## src/rtl/cube_state_engine.sv

```systemverilog
// cube_state_engine: 54-sticker Rubik's cube state register.
// Moves from the move source are executed as one clockwise quarter turn per cycle.
// The state is exported to the renderer as six 27-bit face buses.
module cube_state_engine (
  input  logic        clk,
  input  logic        resetn,
  input  logic        move_valid,
  output logic        move_ready,
  input  logic [2:0]  move_face,
  input  logic [1:0]  move_dir,
  input  logic        load_solved,
  output logic        done,
  output logic        err,
  output logic        busy,
  output logic [15:0] move_count,
  output logic [26:0] f1,
  output logic [26:0] f2,
  output logic [26:0] f3,
  output logic [26:0] f4,
  output logic [26:0] f5,
  output logic [26:0] f6
);

  typedef enum logic [1:0] {IDLE, TURN, DONE} state_t;

  // Sticker s of the flat cube is face (s / 9), index (s % 9).
  // Face order is F, B, L, R, U, D, so the face base offsets are 0, 9, 18, 27, 36 and 45.
  // The solved state, with face D in the most significant 27 bits.
  localparam logic [53:0][2:0] SOLVED = {
    27'o111111111, 27'o000000000, 27'o444444444,
    27'o555555555, 27'o222222222, 27'o333333333
  };

  // Each face's ring of 12 neighbouring stickers, listed clockwise and given as flat sticker numbers.
  localparam logic [5:0] RING [6][12] = '{
    '{6'd42, 6'd43, 6'd44, 6'd27, 6'd30, 6'd33, 6'd47, 6'd46, 6'd45, 6'd26, 6'd23, 6'd20},
    '{6'd38, 6'd37, 6'd36, 6'd18, 6'd21, 6'd24, 6'd51, 6'd52, 6'd53, 6'd35, 6'd32, 6'd29},
    '{6'd36, 6'd39, 6'd42, 6'd0,  6'd3,  6'd6,  6'd45, 6'd48, 6'd51, 6'd17, 6'd14, 6'd11},
    '{6'd44, 6'd41, 6'd38, 6'd9,  6'd12, 6'd15, 6'd53, 6'd50, 6'd47, 6'd8,  6'd5,  6'd2},
    '{6'd11, 6'd10, 6'd9,  6'd29, 6'd28, 6'd27, 6'd2,  6'd1,  6'd0,  6'd20, 6'd19, 6'd18},
    '{6'd6,  6'd7,  6'd8,  6'd33, 6'd34, 6'd35, 6'd15, 6'd16, 6'd17, 6'd24, 6'd25, 6'd26}
  };

  // Source index of each of the face's own stickers after a clockwise turn.
  localparam logic [3:0] OWN_SRC [9] = '{4'd6, 4'd3, 4'd0, 4'd7, 4'd4, 4'd1, 4'd8, 4'd5, 4'd2};

  logic [53:0][2:0]       cube_reg;
  logic [5:0][53:0][2:0]  turned_all;

  state_t      state_reg, state_next;
  logic [2:0]  face_reg, face_next;
  logic [1:0]  rem_reg, rem_next;
  logic        err_reg, err_next;
  logic [15:0] count_reg, count_next;

  // Precompute one quarter-turn result per face; the FSM selects the latched face.
  for (genvar gi = 0; gi < 6; gi++) begin : g_turn
    logic [53:0][2:0] nxt;

    // Rotate the face's own 3x3 block, then shift its ring by three positions.
    always_comb begin
      nxt = cube_reg;
      for (int i = 0; i < 9; i++) begin
        nxt[6'(gi * 9 + i)] = cube_reg[6'(gi * 9 + int'(OWN_SRC[4'(i)]))];
      end
      for (int q = 0; q < 12; q++) begin
        nxt[RING[gi][4'(q)]] = cube_reg[RING[gi][4'((q + 9) % 12)]];
      end
    end

    assign turned_all[gi] = nxt;
  end

  // Cube storage: reload on reset or load_solved, apply one turn per TURN cycle.
  always_ff @(posedge clk or negedge resetn) begin
    if (!resetn) begin
      cube_reg <= SOLVED;
    end else if (state_reg == IDLE && load_solved) begin
      cube_reg <= SOLVED;
    end else if (state_reg == TURN) begin
      cube_reg <= turned_all[face_reg];
    end
  end

  // FSM and move bookkeeping registers.
  always_ff @(posedge clk or negedge resetn) begin
    if (!resetn) begin
      state_reg <= IDLE;
      face_reg  <= 3'd0;
      rem_reg   <= 2'd0;
      err_reg   <= 1'b0;
      count_reg <= 16'd0;
    end else begin
      state_reg <= state_next;
      face_reg  <= face_next;
      rem_reg   <= rem_next;
      err_reg   <= err_next;
      count_reg <= count_next;
    end
  end

  // Next-state logic. load_solved has priority over a move request in IDLE.
  always_comb begin
    state_next = state_reg;
    face_next  = face_reg;
    rem_next   = rem_reg;
    err_next   = err_reg;
    count_next = count_reg;
    case (state_reg)
      IDLE: begin
        if (load_solved) begin
          state_next = IDLE;
        end else if (move_valid) begin
          if (move_face > 3'd5 || move_dir == 2'd3) begin
            err_next   = 1'b1;
            state_next = DONE;
          end else begin
            err_next   = 1'b0;
            face_next  = move_face;
            // A prime move is three clockwise turns and a half move is two.
            case (move_dir)
              2'd0:    rem_next = 2'd1;
              2'd1:    rem_next = 2'd3;
              default: rem_next = 2'd2;
            endcase
            state_next = TURN;
          end
        end
      end
      TURN: begin
        rem_next = rem_reg - 2'd1;
        if (rem_reg == 2'd1) begin
          state_next = DONE;
        end
      end
      DONE: begin
        state_next = IDLE;
        if (!err_reg) begin
          count_next = count_reg + 16'd1;
        end
      end
      default: state_next = IDLE;
    endcase
  end

  assign move_ready = (state_reg == IDLE);
  assign busy       = ~move_ready;
  assign done       = (state_reg == DONE);
  assign err        = done & err_reg;
  assign move_count = count_reg;

  assign f1 = cube_reg[8:0];
  assign f2 = cube_reg[17:9];
  assign f3 = cube_reg[26:18];
  assign f4 = cube_reg[35:27];
  assign f5 = cube_reg[44:36];
  assign f6 = cube_reg[53:45];

endmodule

```

## config.mk

```make
export PLATFORM = asap7
export DESIGN_NAME = cube_state_engine
export DESIGN_NICKNAME = d
export VERILOG_FILES = /design/src/rtl/cube_state_engine.sv
export SDC_FILE = /design/constraint.sdc
export NUM_CORES = 1
export LEC_CHECK = 0
export ABC_AREA = 1
export BUFFER_PORTS_ARGS = -buffer_cell BUFx4_ASAP7_75t_R
export CAP_MARGIN = 20
export CORE_MARGIN = 1.2
export CORE_UTILIZATION = 50
export CORNER = TC
export CTS_CLUSTER_SIZE = 12
export DETAILED_ROUTE_END_ITERATION = 16
export PLACE_DENSITY = 0.79
export SLEW_MARGIN = 20
export SYNTH_ARGS = -nofsm -noshare
export SYNTH_HDL_FRONTEND = slang
export SYNTH_SLANG_ARGS = --single-unit
```

## constraint.sdc

```tcl
# times in ps, capacitances in fF
create_clock -name clk -period 530 [get_ports clk]
set_input_delay 79.5 -clock clk [delete_from_list [all_inputs] [get_ports clk]]
set_output_delay 79.5 -clock clk [all_outputs]
set_load 2 [all_outputs]
```

== Word level (Yosys, flattened, before mapping) ==
Cells that the tools add are included.

* Register bits after elaboration: 186
* Bits in latches: 0
* Bits in writable memories: 0
* ROM bits: 0
* Input port bits: 9
* Output and inout port bits: 182
* Word-level logic and storage cells: 104
* Memories: 0

* Add/sub/neg operators: 2
* Multiply operators: 0
* Div/mod/pow operators: 0
* $lt $le $gt $ge: 2
* Equal/unequal tests: 10
* Shifts and indexed selects: 0
* Multiplexer cells: 15
* Bitwise gates (word level): 5
* Reduce and logical (&&, ||, !) cells: 11

{| class="wikitable"
|+ Operators by type and width
! operator !! number
|-
| $bmux 162 s3 || 1
|-
| $mux 162 || 3
|-
| $add 16x1->16 const B || 1
|-
| $mux 2 || 7
|-
| $pmux 2 s2 || 3
|-
| $reduce_and 4->1 || 2
|-
| $eq 2x1->1 const B || 3
|-
| $ne 2x2->1 const B || 3
|-
| $eq 2x2->1 const B || 2
|-
| $logic_not 2->1 || 2
|-
| $lt 3x4->1 const B || 1
|-
| $not 1->1 || 4
|-
| $reduce_and 2->1 || 2
|-
| $reduce_bool 2->1 || 2
|-
| $gt 3x3->1 const B || 1
|-
| $ne 3x2->1 const B || 1
|-
| $reduce_and 3->1 || 1
|-
| $ne 2x1->1 const B || 1
|-
| $sub 2x1->2 const B || 1
|-
| $and 1x1->1 || 1
|-
| $logic_and 1x1->1 || 1
|-
| $logic_or 1x1->1 || 1
|-
| $mux 1 || 1
|}

== Longest topological paths before layout ==
Gate-level depths: netlist of run 1.

* Depth in word-level cells: 6
* Gate-level depth with buffers: 10
* Depth with buffers taken out: 8

== Least setup slack after synthesis of run 1 ==
OpenSTA, ideal clock, no wires.

* Path type: input to register
* Start point: input port load_solved
* End point: register cube_reg, in the netlist f4[20]
* Setup time: 26.5 ps
* Arrival: 303.9 ps
* Required time: 503.5 ps
* Path slack: 199.5 ps
* Stages on the path: 10
* Buffers on the path: 4
* Path through: BUFx3 INVx1 NOR2x2 BUFx3 AO21x1 BUFx6f NAND3x2 BUFx3 NAND2x1 OAI21x1

* Word-level cells in the longest chain between the ends: 2
* Elaborated cells on any way between the ends: 3
* Classes of those cells: 1 x mux; 2 x reduce/logical

{| class="wikitable"
|+ RTL lines
! item !! line !! text
|-
| start: declaration || 11 || <nowiki>input logic load_solved,</nowiki>
|-
| $logic_and 1x1->1 * || 78 || <nowiki>end else if (state_reg == IDLE && load_solved) begin</nowiki>
|-
| $mux 162 / $reduce_bool 2->1 (equally long branches) || n/a ||
|-
| end signal: assignment || 81 || <nowiki>cube_reg <= turned_all[face_reg];</nowiki>
|-
| end: declaration || 47 || <nowiki>logic [53:0][2:0] cube_reg;</nowiki>
|}

Mark *: on every way between the ends. The rest lies on a longest branch, timed or not.
A chain may end at the register's enable or synchronous reset.

== Final worst setup path of run 1 ==
* Start point: register state_reg[0]
* End point: register cube_reg, in the netlist f3[0]

* Word-level cells in the longest chain between the ends: 3
* Elaborated cells on any way between the ends: 5
* Classes of those cells: 1 x eq/ne; 1 x mux; 3 x reduce/logical

{| class="wikitable"
|+ RTL lines
! item !! line !! text
|-
| start: declaration || 50 || <nowiki>state_t state_reg, state_next;</nowiki>
|-
| start signal: assignment || 94 || <nowiki>state_reg <= state_next;</nowiki>
|-
| $logic_not 2->1 || 78 ||
|-
| $logic_and 1x1->1 || 78 ||
|-
| $mux 162 / $reduce_bool 2->1 (equally long branches) || n/a ||
|}

Parallel ways exist; a longest one is shown, timed or not.

==> results.yml, run 1 <==
timing:
  hold_viol: 0
  period_share_pct: 80.5
  max_slew_margin_pct: 51.4
  hold_ws_ps: 7.57
  setup_violations: 0
  fin_crit_ps: 427
  timing.fmax_mhz: 2340
  rsz0062_at_grt: "false"
  drv_slew: 0
  finClkSkew_ps: 5.34
  worstMarginPinSlew_ps: 155
  fin_setup_tns_ps: 0
clocking:
  cts_setup_buffers: 0
  cts_resized: 0
  clk_path_buf_depth: 2
  clk_pin_slew_ps: 17
  postCtsHoldBufs: 0
  clk_latency_ps: 84
  cts_buffers: 17
  cts_root_buf: "BUFx4"
  cts_htree_levels: 4
  cts.sinks: 137
  cts_tree: "done"
synthesis:
  synthTopCellsByArea: "DFFASRHQNx1, OAI21x1, NAND2x1, NOR2x1, INVx1"
  ys_seq_elements: 137
  yosysMostFrequentCell: "INVx1"
  async_flop_share_pct: 100
  synthCells: 850
  synth_top_area_cell: "DFFASRHQNx1"
  synthFlopType: "DFFASRHQNx1"
  ys_types: 30
  netlist_area_sq_um: 113
  synth_top_area_share_pct: 45.8
  yosys_warnings: 1
  syn_avg_cell_area_sq_um: 0.133
  synth_top_cells_by_count: "INVx1, DFFASRHQNx1, NAND2x1"
  yosysSeqAreaShare_pct: 45.8
routing:
  drtIter0Drc: 182
  drtPass1Iterations: 4
  ant_nets: 0
  vias_per_cell: 6.59
  via_count: 8227
  wirelength_m2_um: 890
  route.m4.wl_um: 316
  post_drt_wl_per_cell_um: 2.05
  drt-total-wl_mm: 2.56
  drc: 0
  dr_wl_m3_mm: 1.25
finish:
  fin_cells: 1248
  fillers: 1261
  area_delta_synth_final_pct: 23.2
  post-route-util_pct: 62.7
  drive_gt1_share_pct: 23.8
  final_nets: 1134
  multi_input_area_sq_um: 48.6
  ff_latch_area_sq_um: 51.9
  n_antenna_cell: 0
  largest_reg_flops: 25
setup_path:
  worstPathArrival_ps: 489
  cp-end-kind: "flip-flop"
  startpoint_type: "flip-flop"
  cp_max_fo: 31
  cp_data_required_time_ps: 592
  worst-setup-path-type: "flip-flop to flip-flop"
die:
  rows: 55
  core_sq_um: 223
  initial_core_util_pct: 50.9
  die_width_um: 17.5
  die_area_sq_um: 305
  ios: 191
  die_h_um: 17.5
hold_path:
  hold_class: "primary input to async pin"
grt:
  grt_pass1_vias: 7505
  overflow: 0
  grt_first_pass_wirelength_mm: 3.98
  grt_max_degree: 56
  grt_usage_pct: 10.3
power:
  finalPower_w: 0.00180
  worst_ir_drop_vdd_v: 0.00408
  p_leak_nw: 103
  power_density_nw_per_um2: 12900
run:
  drv_cap: 0
placed_design:
  gp_congestion: 0.603
  hpwl_mm: 1.98
  dp.cells: 1216
  port-buffer-count: 151
status:
  status: "finished clean"
## per-layer routing
layer	track usage [%]	part of all wire (%)	up-vias
M1	-	-	2993
M3	20.4	49	624
M6	0	0	2
M2	23.9	35	4461
M4	3.22	12	145
M7	0	0	-
M5	3.22	4.3	2
## layout by cell type (no fill, tap or decap), types with 4 or more instances in the layout
| master | instances |
|---|---|
| AND2x2 | 17 |
| AND3x1 | 23 |
| AO21x1 | 62 |
| AOI21x1 | 18 |
| AOI22x1 | 16 |
| BUFx10 | 19 |
| BUFx3 | 6 |
| BUFx4 | 152 |
| DFFASRHQNx1 | 137 |
| INVx1 | 150 |
| INVx2 | 5 |
| INVx3 | 4 |
| INVx5 | 4 |
| NAND2x1 | 99 |
| NAND2x2 | 6 |
| NAND3x1 | 4 |
| NOR2x1 | 77 |
| NOR2x2 | 4 |
| OA21x2 | 34 |
| OAI21x1 | 79 |
| OR3x1 | 19 |
| TIEHIx1 | 137 |
| TIELOx1 | 39 |
| XOR2x2 | 10 |
## logic make-up (layout without fill, tap and decap cells)
kind of cell,after synthesis,count (layout),synth area share (%)
AOI/OAI and AO/OA,217,217,21.0
xor gates and xnor gates,10,10,1.41
buffers and inverters,232,346,11.3
DFF,137,137,45.8
other,2,176,0.0771
and+or+nand+nor,252,252,20.4
## where the power goes
group          leakage (nW)  switching [W]  total (W)  internal [W]
Sequential             21.7      0.0000718   0.000473      0.000401
Clock                  7.38       0.000128   0.000307      0.000179
Combinational          74.0       0.000625    0.00102      0.000396
Total                   103       0.000825    0.00180      0.000976
## through the flow
stage                     worst slack [ps]  cell area (sq um)
after floorplan                        200                121
after global placement                94.3                135
after detailed placement              90.3                135
after CTS                              109                140
after global routing                  92.4                140
final                                  103                140
## final timing paths
| kind | from | cells after the start | slack (ps) | to |
|---|---|---|---|---|
| min in group clk | move_face[0] | 2 | 26 | face_reg[0] |
| hold reg to reg | f2[9] | 1 | 57 | f2[9] |
| hold / removal | resetn | 1 | 8 | move_count[12] |
| setup / recovery | state_reg[0] | 7 | 103 | f3[0] |
| setup reg to reg | state_reg[0] | 7 | 103 | f3[0] |
| max in group asynchronous | resetn | 2 | 372 | f3[2] |
## worst max-delay path, stage by stage, from the launching register on
cell	delay, ps
DFFASRHQNx1	81
NAND2x2	24
NOR2x2	28
BUFx3	59
NOR2x1	58
AO21x1	70
OR2x2	58
OAI21x1	18
## layout make-up
class	count	share of cell area (%)
Clock buffer	24	3.20
Timing Repair Buffer	159	11.6
Tap cell	110	2.30
Clock inverter	8	0.501
Inverter	155	4.91
Tie cell	176	5.51
Sequential cell	137	37.2
Multi-Input combinational cell	479	34.8
Power figures use the tool's default switching activity.
==> inputs of run 2 (changes only) <==
- clock period: 530 -> 420 ps (I/O delays scaled with it)
==> run 2 against run 1 <==
  * Fmax grew 10%
  * Largest cell class unchanged
  * Sequential share of layout area shrank 0.17 points
  * Via count grew 0.43%
==> results.yml, run 2 (same netlist as run 1, synthesis figures left out) <==
status:
  status: "finished clean"
setup_path:
  cp_data_required_time_ps: 495
  cp-end-kind: "flip-flop"
  path_cells: "INVx1 > NOR2x1 > NAND2x1 > NOR2x1 > NAND2x1 > NOR2x1 > AO21x1"
  worstPathArrival_ps: 461
  r2r_cells: 7
  crit_path_top_delay_cell: "DFFASRHQNx1"
  cp_max_fo: 12
  startpoint_type: "flip-flop"
  worst-setup-path-type: "flip-flop to flip-flop"
  timing.rr.start: "face_reg[1]"
  rr_endpoint: "f4[25]"
  max_stage_delay_ps: 79
  ff2ff_setup_slack_ps: 34
  crit_top_cell: "NOR2x1"
timing:
  finClkSkew_ps: 5.10
  drv_slew: 0
  fin_setup_tns_ps: 0
  timing.fmax_mhz: 2590
  worstMarginPinSlew_ps: 147
  rsz0062_at_grt: "false"
  hold_viol: 0
  fin_crit_ps: 386
  max_slew_margin_pct: 54.1
  setup_violations: 0
  period_share_pct: 91.9
die:
  core_sq_um: 223
  die_area_sq_um: 305
  die_h_um: 17.5
  initial_core_util_pct: 50.9
  ios: 191
  rows: 55
  die_width_um: 17.5
routing:
  drt-total-wl_mm: 2.56
  routed.top_layer: "M5"
  via_count: 8262
  route.m4.wl_um: 345
  post_drt_wl_per_cell_um: 2.03
  drc: 0
  ant_nets: 0
  drtPass1Iterations: 4
  dr_wl_m3_mm: 1.26
  drtIter0Drc: 171
  wirelength_m2_um: 838
  vias_per_cell: 6.57
grt:
  grt_max_degree: 49
  grt_first_pass_wirelength_mm: 3.95
  overflow: 0
  grt_usage_pct: 10.3
  grt_pass1_vias: 7490
finish:
  drive_gt1_share_pct: 24.4
  final_nets: 1144
  n_antenna_cell: 0
  mostFrequentLayoutCells: "BUFx4, INVx1, DFFASRHQNx1, TIEHIx1, NAND2x1"
  area_delta_synth_final_pct: 23.7
  fin_cells: 1257
  largest_reg_flops: 25
  layout_commonest_cell: "BUFx4"
clocking:
  cts_buffers: 17
  cts_htree_levels: 4
  cts_root_buf: "BUFx4"
  clk_path_buf_depth: 2
  clk_latency_ps: 84
  cts_resized: 0
  cts.sinks: 137
  clk_pin_slew_ps: 15
  cts_tree: "done"
placed_design:
  dp.cells: 1222
  hpwl_mm: 2.01
  gp_congestion: 0.612
  port-buffer-count: 151
power:
  power_density_nw_per_um2: 16200
  p_leak_nw: 104
  worst_ir_drop_vdd_v: 0.00565
hold_path:
  hold_end: "face_reg[0]"
  min_from: "move_face[0]"
  hold_class: "primary input to flip-flop"
  min_path_cells: 2
run:
  drv_cap: 0
-- run 2: timing repair --
action                                  in CTS  in global routing
endpoints found under the hold margin        0                  2
hold buffers                                 0                  1
setup buffers                                0                  3
endpoints found under the setup margin       0                 10
-- run 2: metal layers --
layer	vias to the layer above	global-route usage (%)
M2	4486	23.3
M1	3011	-
M7	-	0
M3	620	20.6
M4	145	3.09
M6	0	0
M5	0	3.41
-- run 2: worst max path at each step --
stage | startpoint | end | depth (start not counted)
2_1_floorplan | state_reg[1] | f4[20] | 9
3_3_place_gp | load_solved | f2[8] | 10
3_5_place_dp | load_solved | f2[8] | 10
4_1_cts | state_reg[1] | f6[18] | 9
5_1_grt | face_reg[1] | f4[21] | 7
6_report | face_reg[1] | f4[25] | 7
-- run 2: critical path, delay by kind of cell (launching register included) --
kind	cells	cell delay, ps
buffers and inverters	1	44
AOI/OAI and AO/OA	1	23
and+or+nand+nor	5	224
DFF	1	79
-- run 2: stage by stage --
stage	area, sq um	setup WS (ps)	util (%)	total power, W	hold WS [ps]
3_5_place_dp	135	8.15	60.6	0.00191	56.7
5_1_grt	140	23.2	62.9	0.00236	3.70
4_1_cts	140	3.20	62.8	0.00227	1.76
6_report	140	33.9	62.9	0.00227	8.24
2_1_floorplan	121	92.0	-	0.00158	36.3
3_3_place_gp	135	14.9	60.6	0.00189	56.1
-- run 2: report_power, final --
part           internal [W]  switching [W]  total [W]  leakage (nW)
registers          0.000506      0.0000940   0.000600          21.7
logic              0.000519       0.000791    0.00131          75.4
clock network      0.000205       0.000158   0.000363          6.83
total               0.00123        0.00104    0.00227           104
-- run 2: cell type report --
type	instances	area (sq um)
Fill cell	1253	82.6
Sequential cell	137	51.9
Multi-Input combinational cell	479	48.6
Timing Repair Buffer	169	17.2
Tie cell	176	7.70
Inverter	155	6.85
Clock buffer	21	3.99
Tap cell	110	3.21
Clock inverter	10	0.831
==> inputs of run 3 (changes only) <==
- CORE_UTILIZATION: 50 -> 40
- PLACE_DENSITY: 0.79 -> 0.67
==> run 3 against run 2 <==
  * Fmax grew 0.49%
  * Flip-flop and latch count did not move
  * Die area is 21% higher
  * Non-clock buffer count shrank 1
  * First-iteration DRC count down 22%
  * Final cell count increased by 0.95%
  * Core utilization down 12 points
  * Via count decreased by 1.2%
  * Setup slack gained 1.9 ps
  * Power grew 0.95%
  * Critical endpoint is now f6[21]
  * Highest routed layer unchanged
==> results.yml, run 3 (same netlist as run 1, synthesis figures left out) <==
status:
  status: "finished clean"
finish:
  largest_reg_flops: 25
  layout_commonest_cell: "BUFx4"
  final_nets: 1143
  drive_gt1_share_pct: 24.4
  area_delta_synth_final_pct: 24.7
  post-route-util_pct: 51.1
  ff_latch_area_sq_um: 51.9
  fillers: 1545
  n_antenna_cell: 0
  multi_input_area_sq_um: 48.6
  mostFrequentLayoutCells: "BUFx4, INVx1, DFFASRHQNx1, TIEHIx1, NAND2x1"
setup_path:
  startpoint_type: "flip-flop"
  path_cells: "NAND2x2 > NOR2x2 > BUFx3 > AO21x1 > NAND2x2 > NOR2x1 > INVx2 > OAI21x1"
  worst-setup-path-type: "flip-flop to flip-flop"
  crit_path_top_delay_cell: "DFFASRHQNx1"
  cp_top_family: "simple AND/OR/NAND/NOR gates"
  ff2ff_setup_slack_ps: 36
  timing.rr.start: "state_reg[1]"
  rr_endpoint: "f6[21]"
  worstPathArrival_ps: 460
  path_buf_inv: 2
  r2r_cells: 8
  cp_data_required_time_ps: 496
  cp_max_fo: 17
  crit_top_cell: "NAND2x2"
  max_stage_delay_ps: 83
  cp-end-kind: "flip-flop"
routing:
  drtPass1Iterations: 3
  drc: 0
  ant_nets: 0
  drtIter0Drc: 134
  drt-total-wl_mm: 2.73
  post_drt_wl_per_cell_um: 2.15
  vias_per_cell: 6.43
  via_count: 8162
placed_design:
  port-buffer-count: 151
  hpwl_mm: 2.08
  gp_congestion: 0.555
power:
  clockPowerShare_pct: 16.7
  power_density_nw_per_um2: 16200
  p_sw_w: 0.00106
  p_comb_share_pct: 57.3
  power.internal_w: 0.00123
  worst_ir_drop_vdd_v: 0.00529
  p_leak_nw: 105
  swShare_pct: 46.3
  p_seq_share_pct: 26.0
clocking:
  cts_root_buf: "BUFx4"
  clk_latency_ps: 85
  clk_pin_slew_ps: 16
  cts_resized: 0
  cts_htree_levels: 4
  clk_path_buf_depth: 2
  cts.sinks: 137
  cts_tree: "done"
  cts_buffers: 17
grt:
  grt_pass1_vias: 7476
  grt_first_pass_wirelength_mm: 4.14
  overflow: 0
  grt_max_degree: 138
  grt_usage_pct: 9.01
hold_path:
  min_path_cells: 2
  hold_end: "face_reg[0]"
  hold_class: "primary input to flip-flop"
  min_from: "move_face[0]"
timing:
  setup_violations: 0
  hold_viol: 0
  max_slew_margin_pct: 55.9
  timing.fmax_mhz: 2600
  rsz0062_at_grt: "false"
  period_share_pct: 91.5
  finClkSkew_ps: 5.17
  drv_slew: 0
  fin_crit_ps: 384
  worstMarginPinSlew_ps: 141
  fin_setup_tns_ps: 0
die:
  die_width_um: 19.2
  initial_core_util_pct: 41.0
  ios: 191
  rows: 61
  die_area_sq_um: 370
  core_sq_um: 277
  die_h_um: 19.2
run:
  drv_cap: 0
[run 3: through the flow]
step                total power, W  cells  cell area (sq um)  setup WS, ps  hold slack, ps
finish                     0.00229   1269                141          35.8            7.45
detailed placement         0.00192   1234                135          44.0            56.8
CTS                        0.00230   1266                140          37.6            4.52
floorplan                  0.00158   1024                121          92.0            36.3
global placement           0.00191   1234                135          50.3            55.9
global route               0.00238   1269                141          19.6            2.49
[run 3: cell type report]
cell class                      count  share of cell area, %
Clock buffer                       20                   2.79
Clock inverter                     12                  0.773
Inverter                          155                   4.84
Multi-Input combinational cell    479                   34.4
Sequential cell                   137                   36.7
Tap cell                          122                   2.52
Tie cell                          176                   5.44
Timing Repair Buffer              168                   12.6
[run 3: per-layer routing]
layer	share of wire [%]	vias up	wire length, um	GRT usage (%)
M7	0	-	0	0
M6	0	0	0	0
M5	4.4	0	121	2.80
M4	10	132	275	3.05
M3	47	497	1290	17.4
M2	38	4523	1040	21.2
M1	-	3010	-	-
[run 3: power groups by stage]
stage                     Clock (W)  Combinational [W]  Sequential [W]
after global routing       0.000401            0.00138        0.000605
after global placement            0            0.00131        0.000603
after detailed placement          0            0.00131        0.000606
final                      0.000382            0.00131        0.000597
after floorplan                   0           0.000994        0.000584
after CTS                  0.000385            0.00132        0.000598
[run 3: repair_timing]
| item | 4_1_cts | 5_1_grt |
|---|---|---|
| setup buffers | 0 | 0 |
| hold buffers | 0 | 1 |
| endpoints found under the hold margin | 0 | 13 |
[run 3: worst max-delay path by stage]
stage                 start  endpoint  cells past startpoint
4_1_cts        state_reg[1]    f2[15]                      8
6_report       state_reg[1]    f6[21]                      8
3_5_place_dp   state_reg[1]    f2[15]                      8
2_1_floorplan  state_reg[1]    f4[20]                      9
5_1_grt        state_reg[1]    f2[15]                      8
3_3_place_gp   state_reg[1]    f6[22]                      8
[run 3: worst reg2reg max path: cells and delay by family (launching register included)]
family | cells | stage delay [ps]
AOI/OAI and AO/OA | 2 | 56
DFF | 1 | 83
and+or+nand+nor | 4 | 159
buffers and inverters | 2 | 79
